### src/rtl/trig_sched_pkg.sv
// Shared types and constants for the LED trigger frame scheduler.
package trig_sched_pkg;

  typedef enum logic [1:0] {
    ST_IDLE  = 2'd0,
    ST_LOAD  = 2'd1,
    ST_ISSUE = 2'd2,
    ST_RUN   = 2'd3
  } state_e;

  // Parameter word layout as seen by the trigger generator. The scheduler
  // passes the word through untouched; the generator applies the clamp.
  localparam int unsigned PRM_W        = 32;
  localparam int unsigned PRM_MODE_BIT = 31;
  localparam int unsigned PRM_CNT_MSB  = 23;
  localparam logic [23:0] PRM_MIN_CNT  = 24'h3FF;

endpackage

### src/rtl/trig_sched_tbl.sv
// Schedule table: DEPTH x DW register file, one write port and one
// registered read port. A read and a write to the same address on the same
// edge returns the old contents. Storage is intentionally not reset.
module trig_sched_tbl #(
  parameter int unsigned DEPTH = 8,
  parameter int unsigned AW    = 3,
  parameter int unsigned DW    = 48
) (
  input  logic          i_clk,
  input  logic          i_rst_n,
  input  logic          i_we,
  input  logic [AW-1:0] i_waddr,
  input  logic [DW-1:0] i_wdata,
  input  logic          i_re,
  input  logic [AW-1:0] i_raddr,
  output logic [DW-1:0] o_rdata
);

  logic [DW-1:0] mem_q [DEPTH];
  logic [DW-1:0] rdata_q, rdata_d;

  // Table storage write port.
  always_ff @(posedge i_clk) begin
    if (i_we) mem_q[i_waddr] <= i_wdata;
  end

  // Read data holds until the next read strobe.
  always_comb begin
    rdata_d = rdata_q;
    if (i_re) rdata_d = mem_q[i_raddr];
  end

  // Registered read port.
  always_ff @(posedge i_clk or negedge i_rst_n) begin
    if (!i_rst_n) rdata_q <= '0;
    else          rdata_q <= rdata_d;
  end

  assign o_rdata = rdata_q;

endmodule

### src/rtl/trig_sched.sv
// Frame-level scheduler for the LED trigger generator: steps through a table
// of parameter words, holding each for a number of frames counted on rising
// edges of the generator head flag. One-shot or looping runs.
// Optional build macro TRIG_SCHED_FRAME_CNT_EN adds o_frame_cnt, a count of
// head-flag rising edges seen in RUN since the last start.
module trig_sched
  import trig_sched_pkg::*;
#(
  parameter int unsigned DEPTH   = 8,
  parameter int unsigned AW      = 3,
  parameter int unsigned DWELL_W = 16
) (
  input  logic               i_clk,
  input  logic               i_rst_n,
  input  logic               i_tbl_we,
  input  logic [AW-1:0]      i_tbl_addr,
  input  logic [31:0]        i_tbl_prm,
  input  logic [DWELL_W-1:0] i_tbl_dwell,
  input  logic [AW:0]        i_num_ent,
  input  logic               i_loop,
  input  logic               i_start,
  input  logic               i_stop,
  input  logic               i_head_flag,
  output logic               o_ena,
  output logic               o_prm_we,
  output logic [31:0]        o_prmeter,
  output logic [AW-1:0]      o_entry_idx,
  output logic               o_busy,
  output logic               o_done,
  output logic               o_err
`ifdef TRIG_SCHED_FRAME_CNT_EN
  ,
  output logic [31:0]        o_frame_cnt
`endif
);

  localparam int unsigned TW = PRM_W + DWELL_W;

  state_e             state_q, state_d;
  logic [AW-1:0]      idx_q, idx_d;
  logic [AW:0]        num_q, num_d;
  logic               loop_q, loop_d;
  logic [DWELL_W-1:0] cnt_q, cnt_d;
  logic               head_q, head_d;
  logic               ena_q, ena_d;
  logic               done_q, done_d;
  logic               err_q, err_d;

  logic               tbl_re;
  logic [TW-1:0]      tbl_rdata;
  logic [31:0]        rd_prm;
  logic [DWELL_W-1:0] rd_dwell;
  logic               head_rise;
  logic               num_ok;
  logic               is_last;

  trig_sched_tbl #(
    .DEPTH (DEPTH),
    .AW    (AW),
    .DW    (TW)
  ) u_tbl (
    .i_clk   (i_clk),
    .i_rst_n (i_rst_n),
    .i_we    (i_tbl_we),
    .i_waddr (i_tbl_addr),
    .i_wdata ({i_tbl_prm, i_tbl_dwell}),
    .i_re    (tbl_re),
    .i_raddr (idx_q),
    .o_rdata (tbl_rdata)
  );

  assign rd_prm    = tbl_rdata[DWELL_W +: PRM_W];
  assign rd_dwell  = tbl_rdata[DWELL_W-1:0];
  assign head_rise = i_head_flag & ~head_q;
  assign num_ok    = (i_num_ent != '0) && (i_num_ent <= (AW+1)'(DEPTH));
  assign is_last   = ({1'b0, idx_q} == (num_q - 1'b1));

  // Next-state, table sequencing and dwell counting. Stop overrides every
  // state, including a start presented in the same cycle.
  always_comb begin
    state_d = state_q;
    idx_d   = idx_q;
    num_d   = num_q;
    loop_d  = loop_q;
    cnt_d   = cnt_q;
    head_d  = i_head_flag;
    ena_d   = ena_q;
    done_d  = 1'b0;
    err_d   = 1'b0;
    tbl_re  = 1'b0;
    if (i_stop) begin
      state_d = ST_IDLE;
      ena_d   = 1'b0;
    end else begin
      case (state_q)
        ST_IDLE: begin
          if (i_start) begin
            if (num_ok) begin
              num_d   = i_num_ent;
              loop_d  = i_loop;
              idx_d   = '0;
              state_d = ST_LOAD;
            end else begin
              err_d = 1'b1;
            end
          end
        end
        ST_LOAD: begin
          tbl_re  = 1'b1;
          state_d = ST_ISSUE;
        end
        ST_ISSUE: begin
          cnt_d   = (rd_dwell == '0) ? DWELL_W'(1) : rd_dwell;
          ena_d   = 1'b1;
          state_d = ST_RUN;
        end
        ST_RUN: begin
          if (head_rise) begin
            cnt_d = cnt_q - 1'b1;
            if (cnt_q <= DWELL_W'(1)) begin
              if (!is_last) begin
                idx_d   = idx_q + 1'b1;
                state_d = ST_LOAD;
              end else if (loop_q) begin
                idx_d   = '0;
                state_d = ST_LOAD;
              end else begin
                done_d  = 1'b1;
                ena_d   = 1'b0;
                state_d = ST_IDLE;
              end
            end
          end
        end
        default: state_d = ST_IDLE;
      endcase
    end
  end

  // Scheduler state registers.
  always_ff @(posedge i_clk or negedge i_rst_n) begin
    if (!i_rst_n) begin
      state_q <= ST_IDLE;
      idx_q   <= '0;
      num_q   <= '0;
      loop_q  <= 1'b0;
      cnt_q   <= '0;
      head_q  <= 1'b0;
      ena_q   <= 1'b0;
      done_q  <= 1'b0;
      err_q   <= 1'b0;
    end else begin
      state_q <= state_d;
      idx_q   <= idx_d;
      num_q   <= num_d;
      loop_q  <= loop_d;
      cnt_q   <= cnt_d;
      head_q  <= head_d;
      ena_q   <= ena_d;
      done_q  <= done_d;
      err_q   <= err_d;
    end
  end

  // ena_q only rises at the end of ISSUE, so ISSUE itself is ORed in to
  // raise o_ena together with the first parameter write.
  assign o_ena       = ena_q | (state_q == ST_ISSUE);
  assign o_prm_we    = (state_q == ST_ISSUE);
  assign o_prmeter   = o_prm_we ? rd_prm : '0;
  assign o_entry_idx = idx_q;
  assign o_busy      = (state_q != ST_IDLE);
  assign o_done      = done_q;
  assign o_err       = err_q;

`ifdef TRIG_SCHED_FRAME_CNT_EN
  logic [31:0] fcnt_q, fcnt_d;

  // Frame counter: cleared on an accepted start, counts edges seen in RUN.
  always_comb begin
    fcnt_d = fcnt_q;
    if (state_q == ST_IDLE && i_start && !i_stop && num_ok) fcnt_d = '0;
    else if (state_q == ST_RUN && head_rise)                 fcnt_d = fcnt_q + 1'b1;
  end

  // Frame counter register.
  always_ff @(posedge i_clk or negedge i_rst_n) begin
    if (!i_rst_n) fcnt_q <= '0;
    else          fcnt_q <= fcnt_d;
  end

  assign o_frame_cnt = fcnt_q;
`endif

endmodule

### config.mk
export PLATFORM = ihp-sg13g2
export DESIGN_NAME = trig_sched
export DESIGN_NICKNAME = d
export VERILOG_FILES = /design/src/rtl/trig_sched_pkg.sv /design/src/rtl/trig_sched_tbl.sv /design/src/rtl/trig_sched.sv
export SDC_FILE = /design/constraint.sdc
export NUM_CORES = 1
export LEC_CHECK = 0
export BUFFER_PORTS_ARGS = -buffer_cell sg13g2_buf_2
export CAP_MARGIN = 25
export CELL_PAD_IN_SITES_DETAIL_PLACEMENT = 2
export CELL_PAD_IN_SITES_GLOBAL_PLACEMENT = 2
export CORE_ASPECT_RATIO = 1.4
export CORE_MARGIN = 20
export CORE_UTILIZATION = 43
export DETAILED_ROUTE_END_ITERATION = 10
export GPL_TIMING_DRIVEN = 1
export PLACE_DENSITY = 0.76
export SLEW_MARGIN = 20
export SYNTH_ARGS = -nofsm -noshare
export SYNTH_HDL_FRONTEND = slang
export SYNTH_HIERARCHICAL = 1
export SYNTH_SLANG_ARGS = --single-unit
export TNS_END_PERCENT = 50
### constraint.sdc
create_clock -name i_clk -period 1.28 [get_ports i_clk]
set_input_delay 0.064 -clock i_clk [delete_from_list [all_inputs] [get_ports i_clk]]
set_output_delay 0.064 -clock i_clk [all_outputs]
set_load 0.02 [all_outputs]
# [After elaboration in Yosys (flattened, before gate mapping)]
# Memories as Yosys holds them, arrays and structs flattened. A register that Yosys moved wholly into a read port is not among the register bits.
# Cells that the tools add are included.
[word_totals] memories=1 word_cells=87 mem_bits_rw=384 regBits=30 in_bits=62 out_inout_bits=40
[mem_list] memory="u_tbl.mem_q" depth=8 width=48 rd=1 rd_clocked_by_memory_dff=1 write_ports=1 line_no="trig_sched_tbl.sv:19" source="logic [DW-1:0] mem_q [DEPTH];"
[classes] n_mux=39 bitwise=4 n_addsub=3 reduce_logical=14 n_eq_ne=15 order_cmp=2
[ops] op="16-bit 2-to-1 mux" count=2
[ops] op="32-bit 2-to-1 mux" count=1
[ops] op="16-bit case mux with 2 select lines" count=1
[ops] op="1-bit 2-to-1 mux" count=21
[ops] op="3-bit != test, second input constant" count=7
[ops] op="3-bit 2-to-1 mux" count=6
[ops] op="16-bit by 1-bit less-or-equal comparator with 1-bit output, second input constant" count=1
[ops] op="16-bit logical NOT" count=1
[ops] op="16-bit by 1-bit subtractor with 16-bit output, second input constant" count=1
[ops] op="2-bit 2-to-1 mux" count=5
[ops] op="2-bit != test, second input constant" count=4
[ops] op="2-bit case mux with 4 select lines" count=1
[ops] op="4-bit AND reduction" count=2
[ops] op="7-bit AND reduction" count=1
[ops] op="3-bit case mux with 2 select lines" count=1
[ops] op="2-bit nonzero test" count=3
[ops] op="5-bit AND reduction" count=1
[ops] op="2-bit equality test, second input constant" count=2
[ops] op="3-bit by 4-bit equality test with 1-bit output" count=1
[ops] op="4-bit less-or-equal comparator, second input constant" count=1
[ops] op="4-bit nonzero test" count=1
[ops] op="4-bit by 1-bit subtractor with 4-bit output, second input constant" count=1
[ops] op="3-bit by 1-bit adder with 3-bit output, second input constant" count=1
[ops] op="3-bit AND reduction" count=1
[ops] op="9 further kinds" count=10

# [Longest topological paths before layout]
# Gate-level depths: netlist of the first run.
[logic_depth] word_depth=7 depth_mapped=7 ltp_nobuf=6

# [Modules after synthesis]
# The synthesis of the first run kept the hierarchy.
[modules_own_cells] module="trig_sched_tbl" area_per_inst_um2=37182.5 cells_per_inst=1255 n_inst=1 seq_area_each_um2=21163.2
[modules_own_cells] module="trig_sched" area_per_inst_um2=3528.8 cells_per_inst=252 n_inst=1 seq_area_each_um2=1469.7

# [Worst setup path after synthesis of the first run]
# OpenSTA, ideal clock, no wires.
[synth_timing] kind="register to register" start="register cnt_q[8]" end="register idx_q[2], in the netlist o_entry_idx[2]" synth_period_minus_slack_ns=1.327 stages_incl_launch_ff=7 setup_time_ns=0.122 arrival_ns=1.205 path_slack_ns=-0.047 required_time_ns=1.158 n_path_buf=0 cell_sequence="dfrbpq_1 > or4_1 > nor3_2 > nand4_1 > a221oi_1 > a21o_1 > o21ai_1"
[synth_via] elab_chain_len=3
[synth_lines] element="from (decl)" line_no="trig_sched.sv:43" source="logic [DWELL_W-1:0] cnt_q, cnt_d;"
[synth_lines] element="from (signal assigned)" line_no="trig_sched.sv:157" source="cnt_q <= cnt_d;"
[synth_lines] element="16-bit by 1-bit less-or-equal comparator with 1-bit output" line_no="trig_sched.sv:120" source="if (cnt_q <= DWELL_W'(1)) begin"
[synth_lines] element="2-bit != test (no line)"
[synth_lines] element="7-bit AND reduction (no line)"
[synth_lines] element="to (signal assigned)" line_no="trig_sched.sv:154" source="idx_q <= idx_d;"
[synth_lines] element="to (decl)" line_no="trig_sched.sv:40" source="logic [AW-1:0] idx_q, idx_d;"
# Every way passes these cells.
# A chain may end at the register's enable or synchronous reset.

# [Worst setup path after layout of the first run]
[layout_timing] start="register cnt_q[9]" end="register idx_q[0], in the netlist o_entry_idx[0]"
# The elaborated chain is that of the path after synthesis.

==> results by group, run 1 <==
Finish
  – Layout area overhead: 19.7%
  – Final core utilization: 52.3%
  – Layout Cells excl Fill: 2,185
  – Antenna Cells: 0
  – Final Instance Area: 48,700 µm²
  – Fraction of layout cells with a size suffix above 1: 14.7%
  – Final-stage net count: 2,242

CTS
  – Clk Latency, worst-skew pair: 0.32 ns
  – CTS Root Cell: buf_16
  – Inserted Clock Buffers: 75
  – # clock sinks: 462
  – H-tree lvl count: 4
  – Clk buf depth: 3
  – Clock tree from TritonCTS: built
  – Clk slew on worst S/H paths: 0.02 ns

Placement
  – Post-DP HPWL: 58,200 µm
  – Placed cell area: 43,900 µm²
  – IO Port Bufs: 101
  – Placed cells: 2,041
  – GPL Wtd Cong: 0.492

Global routing
  – First-pass GRT wire length: 120,000 µm
  – Grt ovf: 0
  – Initial antenna violation count: 0
  – Largest net degree at the start of global routing: 17
  – Vias in the first global route: 15,028
  – GRT Total Usage: 8.59%

Critical path
  – Worst Setup End Kind: flip-flop
  – Slowest-stage cell, CP: or4_1
  – Crit path cell chain: or4_1 > nor3_2 > nand4_1 > a221oi_1 > buf_2 > nand2b_2 > o21ai_1
  – Worst EP required: 1.46 ns
  – Worst Setup Path Type: flip-flop to flip-flop
  – Crit path depth: 7
  – CP bufs+invs: 1
  – Delay-heaviest family, CP: simple AND/OR/NAND/NOR gates
  – CP Launch Type: flip-flop
  – CP Max Fanout: 4
  – Reg2Reg Depth: 7
  – Arrival @ worst endpoint: 1.48 ns
  – CP max stage delay: 0.24 ns

Yosys
  – Main area contributors after synthesis: dfrbpq_1 (56%), mux2_1 (28%), mux4_1 (4.5%), buf_16 (3.6%), buf_8 (1.3%)
  – Top-count cell post-synth: mux2_1
  – Synthesized flop and latch total: 462
  – Syn_area_per_cell: 27.0 µm²
  – Commonest cells in the netlist: mux2_1 (630), dfrbpq_1 (462), buf_1 (61), mux4_1 (48), o21ai_1 (39)
  – Area leader, netlist: dfrbpq_1
  – Yosys top cell area share: 55.6%
  – Synth warnings: 4
  – Mapped Area: 40,700 µm²
  – Ys flop type: dfrbpq_1
  – Post-Synthesis Cells: 1,507
  – Seq/Total Area, Yosys: 55.6%
  – Netlist cell types: 35

Floorplan
  – Die width: 300 µm
  – Well Taps: 0
  – Core Area: 93,300 µm²
  – Initial Util: 43.7%
  – Site Rows: 95
  – Die Y: 404 µm
  – Number of top-level pins: 102
  – Die ar.: 121,000 µm²

STA
  – Final Setup Violations: 3
  – Max_slew headroom: 86.6%
  – Max Slew Vio Count: 0
  – Achievable frequency: 771 MHz
  – Fin crit share: 101%
  – Max Clock Skew: 0.00499 ns
  – RSZ-0062 raised after global routing: yes
  – Worst-Margin Slew: 0.335 ns
  – PnR worst setup slack: -0.0175 ns
  – Tmin final: 1.30 ns
  – Final hold vios: 0
  – Pins over their fanout limit: 1

Routing
  – Routed wire per std cell: 36.3 µm
  – Final wirelength: 79,200 µm
  – Drt first pass iters: 4
  – Antenna Nets Post-Route: 0
  – Vias: 12,947
  – Iteration-0 DRC Markers: 425
  – DRC: 0
  – Vias per Instance: 5.93

Worst hold path
  – Hold Path Class: input pin to flip-flop
  – Worst hold path stage count: 3

Outcome
  – Status: complete, but fails checks
  – Failing checks: max-fanout violations, negative setup slack

Pwr
  – P_leak: 3140 nW
  – Cell Pwr Density: 916 nW/µm²
  – Peak supply drop: 18.7 mV

Run
  – Max_cap viols: 0
[cells in the final DEF (no fill, tap or decap), types with 3 or more instances in the layout]
master / count
nor4_1: 4
and2_2: 3
buf_16: 82
dfrbpq_1: 458
and2_1: 34
nand3_1: 8
nor2b_1: 3
dlygate4sd3_1: 56
nor3_1: 9
inv_1: 13
dfrbpq_2: 4
buf_4: 21
tiehi: 384
a21o_1: 4
nand4_1: 4
buf_8: 45
nor2_2: 3
or2_1: 5
mux2_1: 630
a21oi_1: 22
nand3b_1: 3
nand2b_1: 11
o21ai_1: 39
a22oi_1: 6
nor3_2: 3
nand2_2: 3
buf_1: 87
nor2_1: 23
nand2_1: 5
mux4_1: 48
buf_2: 150
[registers in the layout, summed over array words and instances, names as in the netlist]
name / flops
u_tbl/mem_q: 384
u_tbl/o_rdata: 48
cnt_q: 16
num_q: 4
o_entry_idx: 3
state_q: 2
ena_q: 1
head_q: 1
loop_q: 1
o_done: 1
o_err: 1
[final cells by class]
type	count	area, µm²
Clock buffer	81	3670
Clock inverter	1	7.26
Tie cell	384	2790
Inverter	13	70.8
Fill cell	5150	44500
Multi-Input combinational cell	884	15300
Timing Repair Buffer	360	4320
Sequential cell	462	22600
[repair_timing]
| item | CTS | global route |
|---|---|---|
| endpoints found under the setup margin | 39 | 44 |
| pin swaps | 0 | 9 |
| resized for setup | 14 | 24 |
| setup buffers | 5 | 1 |
| endpoints found under the hold margin | 384 | 0 |
| hold buffers | 56 | 0 |
[power by group]
part / total [W] / internal [W] / switching [W]
Sequential: 0.0257 / 0.0242 / 0.00148
Combinational: 0.00529 / 0.00325 / 0.00204
Clock: 0.0137 / 0.00919 / 0.00449
Total: 0.0447 / 0.0367 / 0.00800
[worst min-delay path: stages]
cell	delay (ns)
buf_2	0.07
buf_1	0.16
a21oi_1	0.06
[final timing paths]
kind                       slack, ns  startpoint           endpoint
min reg2reg                     0.31   cnt_q[15]          cnt_q[15]
max                            -0.02    cnt_q[9]     o_entry_idx[0]
min in group asynchronous       0.07     i_rst_n  u_tbl/o_rdata[45]
max reg2reg                    -0.02    cnt_q[9]     o_entry_idx[0]
min                             0.06      i_stop              ena_q
max in group asynchronous       0.78     i_rst_n           cnt_q[9]
[cell families after synthesis]
group           Yosys count  synth area share [%]
simple gates            129                  2.89
flops                   462                  55.6
xor+xnor                  3                 0.107
compound gates           74                  1.73
buf+inv                 160                  7.09
other cells               1                0.0178
mux                     678                  32.6
[per-layer routing]
layer / share of wire [%] / track usage (%) / wire (µm)
Metal2: 57 / 21.8 / 45400
Metal3: 42 / 13.3 / 33600
Metal4: 0.35 / 0 / 274
Metal5: 0 / 0 / 0
[stage by stage]
stage | hold slack, ns | power (W) | setup TNS, ns | worst slack (ns)
after floorplan | 0.0962 | 0.0291 | -0.0164 | -0.00853
after global placement | 0.165 | 0.0305 | -0.0163 | -0.00976
after detailed placement | 0.167 | 0.0309 | -0.0229 | -0.0178
after CTS | 0.00684 | 0.0448 | -0.00425 | -0.00367
after global routing | 0.0337 | 0.0462 | -0.226 | -0.0850
final | 0.0595 | 0.0447 | -0.0191 | -0.0175
No activity file was read; power rests on OpenSTA's default activity.
==> run 2, diff against run 1 <==
--- a/config.mk
+++ b/config.mk
@@ -11,13 +11,12 @@
 export CELL_PAD_IN_SITES_GLOBAL_PLACEMENT = 2
 export CORE_ASPECT_RATIO = 1.4
 export CORE_MARGIN = 20
-export CORE_UTILIZATION = 43
+export CORE_UTILIZATION = 42
 export DETAILED_ROUTE_END_ITERATION = 10
 export GPL_TIMING_DRIVEN = 1
-export PLACE_DENSITY = 0.76
+export PLACE_DENSITY = 0.75
 export SLEW_MARGIN = 20
 export SYNTH_ARGS = -nofsm -noshare
 export SYNTH_HDL_FRONTEND = slang
-export SYNTH_HIERARCHICAL = 1
 export SYNTH_SLANG_ARGS = --single-unit
 export TNS_END_PERCENT = 50
==> run 2 against run 1 <==
Compared with the run above:
- the run ends with max-fanout violations unresolved
- setup slack better by 0.076 ns
- synthesized cell count up 0.80%
- count of clock-buffer cells in the layout unchanged
- critical path depth down 1
- core utilization up 0.71 points
- design area down 1.4%
- total power down 0.85%
- sequential share of layout area up 0.66 points
- register-to-register slack better by 0.08 ns
- non-clock buffer count up 2
- highest routed layer is now Metal5
==> results by group, run 2 <==
Placement
  – Placed cells: 2,024 (was 2,041)
  – Placed cell area: 43,000 µm² (was 43,900 µm²)
  – GPL Wtd Cong: 0.505 (was 0.492)
  – IO Port Bufs: 101 (unchanged)
  – Post-DP HPWL: 56,600 µm (was 58,200 µm)

Global routing
  – First-pass GRT wire length: 118,000 µm (was 120,000 µm)
  – Grt ovf: 0 (unchanged)
  – Vias in the first global route: 15,027 (was 15,028)
  – GRT Total Usage: 8.64% (was 8.59%)
  – Largest net degree at the start of global routing: 17 (unchanged)
  – Initial antenna violation count: 0 (unchanged)

Yosys
  – Seq/Total Area, Yosys: 58.8% (was 55.6%)
  – Main area contributors after synthesis: dfrbpq_1 (59%), mux2_1 (18%), mux4_1 (9.5%), a21oi_1 (2.8%), buf_1 (2.2%) (was dfrbpq_1 (56%), mux2_1 (28%), mux4_1 (4.5%), buf_16 (3.6%), buf_8 (1.3%))
  – Post-Synthesis Cells: 1,519 (was 1,507)
  – Ys flop type: dfrbpq_1 (unchanged)
  – Synthesized flop and latch total: 462 (unchanged)
  – Area leader, netlist: dfrbpq_1 (unchanged)
  – Mapped Area: 38,500 µm² (was 40,700 µm²)
  – Yosys top cell area share: 58.8% (was 55.6%)
  – Synth warnings: 1 (was 4)
  – Top-count cell post-synth: dfrbpq_1 (was mux2_1)
  – Syn_area_per_cell: 25.4 µm² (was 27.0 µm²)
  – Netlist cell types: 37 (was 35)
  – Commonest cells in the netlist: dfrbpq_1 (462), mux2_1 (392), buf_1 (118), a21oi_1 (117), mux4_1 (96) (was mux2_1 (630), dfrbpq_1 (462), buf_1 (61), mux4_1 (48), o21ai_1 (39))

Finish
  – Max reg flops: 384 (unchanged)
  – Fillers: 5,011 (was 5,150)
  – Final core utilization: 53.0% (was 52.3%)
  – Area of the multi-input gates: 14,400 µm² (was 15,300 µm²)
  – Layout Cells excl Fill: 2,174 (was 2,185)
  – Final Instance Area: 48,100 µm² (was 48,700 µm²)
  – Fraction of layout cells with a size suffix above 1: 15.9% (was 14.7%)
  – Commonest cells after routing, fill and taps aside: dfrbpq_1 (455), mux2_1 (392), tiehi (384) (was mux2_1 (630), dfrbpq_1 (458), tiehi (384))
  – Most common cell after layout, fill and taps aside: dfrbpq_1 (was mux2_1)
  – Layout area overhead: 24.8% (was 19.7%)
  – Antenna Cells: 0 (unchanged)
  – Reg with most FFs: u_tbl.mem_q (was u_tbl/mem_q)
  – Final-stage net count: 2,231 (was 2,242)
  – Register area: 22,600 µm² (about the same)

STA
  – Achievable frequency: 819 MHz (was 771 MHz)
  – Pins over their fanout limit: 1 (unchanged)
  – Final hold vios: 0 (unchanged)
  – Max Slew Vio Count: 0 (unchanged)
  – Fin crit share: 95.4% (was 101%)
  – Tmin final: 1.22 ns (was 1.30 ns)
  – Worst-Margin Slew: 0.307 ns (was 0.335 ns)
  – Post-route setup TNS: 0 ns (was -0.0191 ns)
  – Max Clock Skew: 0.00450 ns (was 0.00499 ns)
  – Final Setup Violations: 0 (was 3)
  – RSZ-0062 raised after global routing: yes (unchanged)
  – Max_slew headroom: 87.8% (was 86.6%)

Routing
  – Routed length on Metal3: 32,500 µm (was 33,600 µm)
  – Vias: 13,074 (was 12,947)
  – Vias per Instance: 6.01 (was 5.93)
  – Metal4 WL post-DR: 469 µm (was 274 µm)
  – DRC: 0 (unchanged)
  – Antenna Nets Post-Route: 0 (unchanged)
  – Iteration-0 DRC Markers: 483 (was 425)
  – DRT Metal2 WL: 44,900 µm (was 45,400 µm)
  – Routed wire per std cell: 35.8 µm (was 36.3 µm)
  – Final wirelength: 77,900 µm (was 79,200 µm)
  – Drt first pass iters: 4 (unchanged)

Floorplan
  – Die Y: 398 µm (was 404 µm)
  – Well Taps: 0 (unchanged)
  – Number of top-level pins: 102 (unchanged)
  – Site Rows: 94 (was 95)
  – Core Area: 90,700 µm² (was 93,300 µm²)
  – Initial Util: 42.5% (was 43.7%)
  – Die width: 296 µm (was 300 µm)
  – Die ar.: 118,000 µm² (was 121,000 µm²)

Pwr
  – Peak supply drop: 16.2 mV (was 18.7 mV)
  – Cell Pwr Density: 921 nW/µm² (was 916 nW/µm²)
  – P_leak: 3020 nW (was 3140 nW)

CTS
  – Clk Latency, worst-skew pair: 0.32 ns (about the same)
  – H-tree lvl count: 4 (unchanged)
  – # clock sinks: 462 (unchanged)
  – Inserted Clock Buffers: 75 (unchanged)
  – CTS Root Cell: buf_16 (unchanged)
  – Clock tree from TritonCTS: built (unchanged)
  – Clk buf depth: 3 (unchanged)
  – Clk slew on worst S/H paths: 0.03 ns (was 0.02 ns)

Outcome
  – Status: complete, but fails checks (unchanged)
  – Failing checks: max-fanout violations (was max-fanout violations, negative setup slack)

Critical path
  – Worst EP required: 1.48 ns (was 1.46 ns)
  – CP max stage delay: 0.27 ns (was 0.24 ns)
  – Crit path cell chain: or3_1 > or4_2 > nor2_2 > nand3_1 > o21ai_1 > a22oi_1 (was or4_1 > nor3_2 > nand4_1 > a221oi_1 > buf_2 > nand2b_2 > o21ai_1)
  – Delay-heaviest family, CP: simple AND/OR/NAND/NOR gates (unchanged)
  – Slowest-stage cell, CP: or4_2 (was or4_1)
  – Worst Setup Path Type: flip-flop to flip-flop (unchanged)
  – Arrival @ worst endpoint: 1.42 ns (was 1.48 ns)
  – CP Max Fanout: 6 (was 4)
  – Worst Setup End Kind: flip-flop (unchanged)
  – CP bufs+invs: 0 (was 1)
  – Crit path launch: cnt_q[0] (was cnt_q[9])
  – CP Launch Type: flip-flop (unchanged)
  – Worst r2r src: cnt_q[0] (was cnt_q[9])

Run
  – Max_cap viols: 0 (unchanged)

Worst hold path
  – Hold Path Class: input pin to async pin (was input pin to flip-flop)
run 2: cell types whose count changed after synthesis, sizes merged, moves of 25 or more:
cell	previous run	this run
mux4	48	96
mux2	630	393
nor2b	4	53
a21oi	23	118
nor2	26	67
buf	147	172
run 2: kinds of logic (layout without fill, tap and decap cells):
| family | Yosys count | after routing | synth area share (%) |
|---|---|---|---|
| AO/OA/AOI/OAI | 163 | 163 | 3.97 |
| other | 1 | 384 | 0.0188 |
| AND/OR/NAND/NOR | 219 | 219 | 5.04 |
| XOR/XNOR | 3 | 3 | 0.113 |
| multiplexers | 489 | 489 | 28.0 |
| flip-flops | 462 | 462 | 58.8 |
| buffers and inverters | 182 | 454 | 4.09 |
run 2: per-stage QoR:
stage / hold slack, ns / power (W) / worst slack, ns
floorplan: 0.0962 / 0.0289 / 0.0291
global placement: 0.164 / 0.0300 / 0.0710
detailed placement: 0.167 / 0.0303 / 0.0160
CTS: 0.0682 / 0.0443 / -0.00527
finish: 0.107 / 0.0443 / 0.0588
global route: 0.0721 / 0.0457 / -0.0738
run 2: per-layer routing:
metal   GRT usage [%]  vias to the layer above  part of all wire, %
Metal1              -                     6834                    -
Metal2           22.7                     6162                   58
Metal3           12.9                       76                   42
Metal4              0                        2                 0.60
Metal5              0                        -                0.014
run 2: final cells by class:
| class | count | area share (%) |
|---|---|---|
| tie cells | 384 | 5.80 |
| multi-input cells | 874 | 29.9 |
| flip-flops and latches | 462 | 47.1 |
| clock buffers | 81 | 7.64 |
| repair buffers | 362 | 9.45 |
| inverters | 10 | 0.113 |
| clock inverters | 1 | 0.0151 |
run 2: worst paths after layout:
kind | endpoint | slack, ns | cells past startpoint
worst max-delay path | cnt_q[10] | 0.06 | 6
worst min-delay path | u_tbl.o_rdata[21] | 0.11 | 1
worst max register to register | cnt_q[10] | 0.06 | 6
worst min register to register | cnt_q[13] | 0.30 | 2
max in group asynchronous | num_q[0] | 0.78 | 3
min in group i_clk | u_tbl.mem_q[1][21] | 0.16 | 4
run 2: power by group:
part	switching (W)	total (W)	internal [W]
registers	0.00152	0.0257	0.0241
clock network	0.00452	0.0137	0.00919
logic	0.00196	0.00491	0.00294
total	0.00801	0.0443	0.0363
run 2: repair_timing:
| action | 4_1_cts | 5_1_grt |
|---|---|---|
| resized for setup | 16 | 35 |
| cloned | 0 | 0 |
| setup buffers | 5 | 9 |
| hold endpoints to repair | 395 | 0 |
| endpoints found under the setup margin | 35 | 90 |
| hold buffers | 56 | 0 |
| pin swaps | 0 | 13 |
run 2: worst register-to-register path, stage delays in order (launching register included):
cell and delay [ns]:
dfrbpq_2 0.21, or3_1 0.20, or4_2 0.27, nor2_2 0.13
nand3_1 0.12, o21ai_1 0.08, a22oi_1 0.09
==> run 3, diff against run 2 <==
--- a/config.mk
+++ b/config.mk
@@ -9,12 +9,12 @@
 export CAP_MARGIN = 25
 export CELL_PAD_IN_SITES_DETAIL_PLACEMENT = 2
 export CELL_PAD_IN_SITES_GLOBAL_PLACEMENT = 2
-export CORE_ASPECT_RATIO = 1.4
+export CORE_ASPECT_RATIO = 1.5
 export CORE_MARGIN = 20
-export CORE_UTILIZATION = 42
+export CORE_UTILIZATION = 46
 export DETAILED_ROUTE_END_ITERATION = 10
 export GPL_TIMING_DRIVEN = 1
-export PLACE_DENSITY = 0.75
+export PLACE_DENSITY = 0.79
 export SLEW_MARGIN = 20
 export SYNTH_ARGS = -nofsm -noshare
 export SYNTH_HDL_FRONTEND = slang
==> constraint.sdc (replaced) <==
create_clock -name i_clk -period 1.4 [get_ports i_clk]
set_input_delay 0.07 -clock i_clk [delete_from_list [all_inputs] [get_ports i_clk]]
set_output_delay 0.07 -clock i_clk [all_outputs]
set_load 0.02 [all_outputs]
==> run 3 against run 2 <==
Compared with the run above:
- the run still ends with max-fanout violations unresolved
- sequential power shrank 8.2%
- routed wire length grew 0.92%
- non-clock buffer count shrank 16
- combinational power shrank 12%
- core utilization grew 4.3 points
- setup slack gained 0.026 ns
- global-route usage grew 0.91 points
- die area shrank 7.6%
- via count grew 0.64%
- highest routed layer unchanged
==> results by group, run 3 (synthesis gave the netlist of run 2 again) <==
Outcome
  – Status: complete, but fails checks (unchanged)
  – Failing checks: max-fanout violations (unchanged)

Routing
  – Drt first pass iters: 4 (unchanged)
  – Routed wire per std cell: 36.4 µm (was 35.8 µm)
  – Vias: 13,158 (was 13,074)
  – Final wirelength: 78,600 µm (was 77,900 µm)
  – DRC: 0 (unchanged)
  – Antenna Nets Post-Route: 0 (unchanged)
  – Routed length on Metal3: 32,300 µm (was 32,500 µm)
  – DRT Metal2 WL: 45,100 µm (was 44,900 µm)
  – Iteration-0 DRC Markers: 579 (was 483)
  – Metal4 WL post-DR: 1200 µm (was 469 µm)
  – Vias per Instance: 6.10 (was 6.01)

STA
  – Max Slew Vio Count: 0 (unchanged)
  – Fin crit share: 94.0% (was 95.4%)
  – Worst-Margin Slew: 0.402 ns (was 0.307 ns)
  – Pins over their fanout limit: 1 (unchanged)
  – Final hold vios: 0 (unchanged)
  – Final Setup Violations: 0 (unchanged)
  – Tmin final: 1.32 ns (was 1.22 ns)
  – Achievable frequency: 760 MHz (was 819 MHz)
  – Max Clock Skew: 0.00586 ns (was 0.00450 ns)
  – Max_slew headroom: 84.0% (was 87.8%)

Finish
  – Antenna Cells: 0 (unchanged)
  – Max reg flops: 384 (unchanged)
  – Fillers: 4,414 (was 5,011)
  – Area of the multi-input gates: 14,300 µm² (was 14,400 µm²)
  – Most common cell after layout, fill and taps aside: dfrbpq_1 (unchanged)
  – Layout area overhead: 23.2% (was 24.8%)
  – Final-stage net count: 2,215 (was 2,231)
  – Reg with most FFs: u_tbl.mem_q (unchanged)
  – Commonest cells after routing, fill and taps aside: dfrbpq_1 (459), mux2_1 (392), tiehi (384) (was dfrbpq_1 (455), mux2_1 (392), tiehi (384))
  – Fraction of layout cells with a size suffix above 1: 13.8% (was 15.9%)
  – Final core utilization: 57.3% (was 53.0%)
  – Register area: 22,600 µm² (about the same)

Placement
  – GPL Wtd Cong: 0.500 (was 0.505)
  – IO Port Bufs: 101 (unchanged)
  – Post-DP HPWL: 57,300 µm (was 56,600 µm)

CTS
  – # clock sinks: 462 (unchanged)
  – Clk buf depth: 3 (unchanged)
  – Clk Latency, worst-skew pair: 0.32 ns (about the same)
  – Clock tree from TritonCTS: built (unchanged)
  – Inserted Clock Buffers: 75 (unchanged)
  – Clk slew on worst S/H paths: 0.02 ns (was 0.03 ns)
  – CTS Root Cell: buf_16 (unchanged)
  – H-tree lvl count: 4 (unchanged)

Pwr
  – Reg power frac: 58.3% (was 58.0%)
  – Combinational share of power: 10.7% (was 11.1%)
  – Peak supply drop: 12.6 mV (was 16.2 mV)
  – Int Power: 0.0330 W (was 0.0363 W)
  – Cell Pwr Density: 852 nW/µm² (was 921 nW/µm²)
  – Total power: 0.0404 W (was 0.0443 W)
  – Sw Ratio: 18.3% (was 18.1%)
  – P_leak: 2560 nW (was 3020 nW)
  – Psw: 0.00739 W (was 0.00801 W)
  – Clock share of power: 31.0% (about the same)

Floorplan
  – Site Rows: 93 (was 94)
  – Die ar.: 109,000 µm² (was 118,000 µm²)
  – Number of top-level pins: 102 (unchanged)
  – Die width: 276 µm (was 296 µm)
  – Initial Util: 46.5% (was 42.5%)
  – Well Taps: 0 (unchanged)
  – Core Area: 82,900 µm² (was 90,700 µm²)
  – Die Y: 394 µm (was 398 µm)

Global routing
  – Grt ovf: 0 (unchanged)
  – First-pass GRT wire length: 120,000 µm (was 118,000 µm)
  – GRT Total Usage: 9.54% (was 8.64%)
  – Vias in the first global route: 15,050 (was 15,027)
  – Initial antenna violation count: 0 (unchanged)
  – Largest net degree at the start of global routing: 17 (unchanged)

Critical path
  – Worst EP required: 1.56 ns (was 1.48 ns)
  – CP Max Fanout: 4 (was 6)
  – CP max stage delay: 0.25 ns (was 0.27 ns)
  – Slowest-stage cell, CP: dfrbpq_1 (was or4_2)
  – CP bufs+invs: 0 (unchanged)
  – Crit path launch: o_entry_idx[1] (was cnt_q[0])
  – Arrival @ worst endpoint: 1.47 ns (was 1.42 ns)
  – Worst Setup End Kind: flip-flop (unchanged)
  – CP Launch Type: flip-flop (unchanged)
  – Crit path cell chain: xor2_1 > mux2_1 > nor3_1 > a21o_1 > a22oi_1 > o21ai_1 (was or3_1 > or4_2 > nor2_2 > nand3_1 > o21ai_1 > a22oi_1)
  – Delay-heaviest family, CP: compound AO/OA/AOI/OAI gates (was simple AND/OR/NAND/NOR gates)
  – Worst Setup Path Type: flip-flop to flip-flop (unchanged)
  – Worst r2r src: o_entry_idx[1] (was cnt_q[0])

Run
  – Max_cap viols: 0 (unchanged)

Worst hold path
  – Hold Path Class: input pin to async pin (unchanged)
## run 3: area by class of cell
class / count / area share, %
sequential: 462 / 47.7
multi-input combinational: 874 / 30.2
timing repair buffer: 346 / 8.35
clock buffer: 81 / 7.74
tie: 384 / 5.87
inverter: 10 / 0.115
clock inverter: 1 / 0.0153
## run 3: worst paths after layout
| check | endpoint | slack (ns) | cells after the start |
|---|---|---|---|
| max in group asynchronous | u_tbl.o_rdata[21] | 0.85 | 3 |
| min reg2reg | cnt_q[7] | 0.30 | 2 |
| min | u_tbl.o_rdata[8] | 0.18 | 2 |
| max | o_entry_idx[2] | 0.08 | 6 |
| min in group i_clk | u_tbl.mem_q[4][7] | 0.22 | 5 |
| max reg2reg | o_entry_idx[2] | 0.08 | 6 |
## run 3: power groups by stage
stage          registers, W  logic (W)  clock network [W]
2_1_floorplan        0.0229    0.00349                  0
3_3_place_gp         0.0236    0.00396                  0
3_5_place_dp         0.0237    0.00414                  0
4_1_cts              0.0236    0.00434             0.0126
5_1_grt              0.0238    0.00477             0.0131
6_report             0.0236    0.00433             0.0125
## run 3: what timing repair did
action                                  4_1_cts  5_1_grt
setup buffers                                 2        2
pin swaps                                     0        3
hold endpoints to repair                    354        0
endpoints found under the setup margin       35       27
hold buffers                                 56        0
gates resized for setup                       3        7
## run 3: routing by layer
metal   GRT usage, %  vias up  share of wire, %
Metal5             0        -            0.0064
Metal1             -     6803                 -
Metal2          25.2     6216                57
Metal3          14.1      135                41
Metal4         0.158        4               1.5
## run 3: metrics by stage
stage	hold WS [ns]	TNS, ns	instances	area (µm²)	setup WS, ns
after global routing	0.165	-0.00129	2158	47400	-0.00129
after floorplan	0.102	0	1902	41300	0.149
after detailed placement	0.172	-0.0666	2016	42800	-0.0666
after CTS	0.162	0	2156	47400	0.0238
after global placement	0.172	0	2016	42800	0.00678
final	0.183	0	2158	47400	0.0845
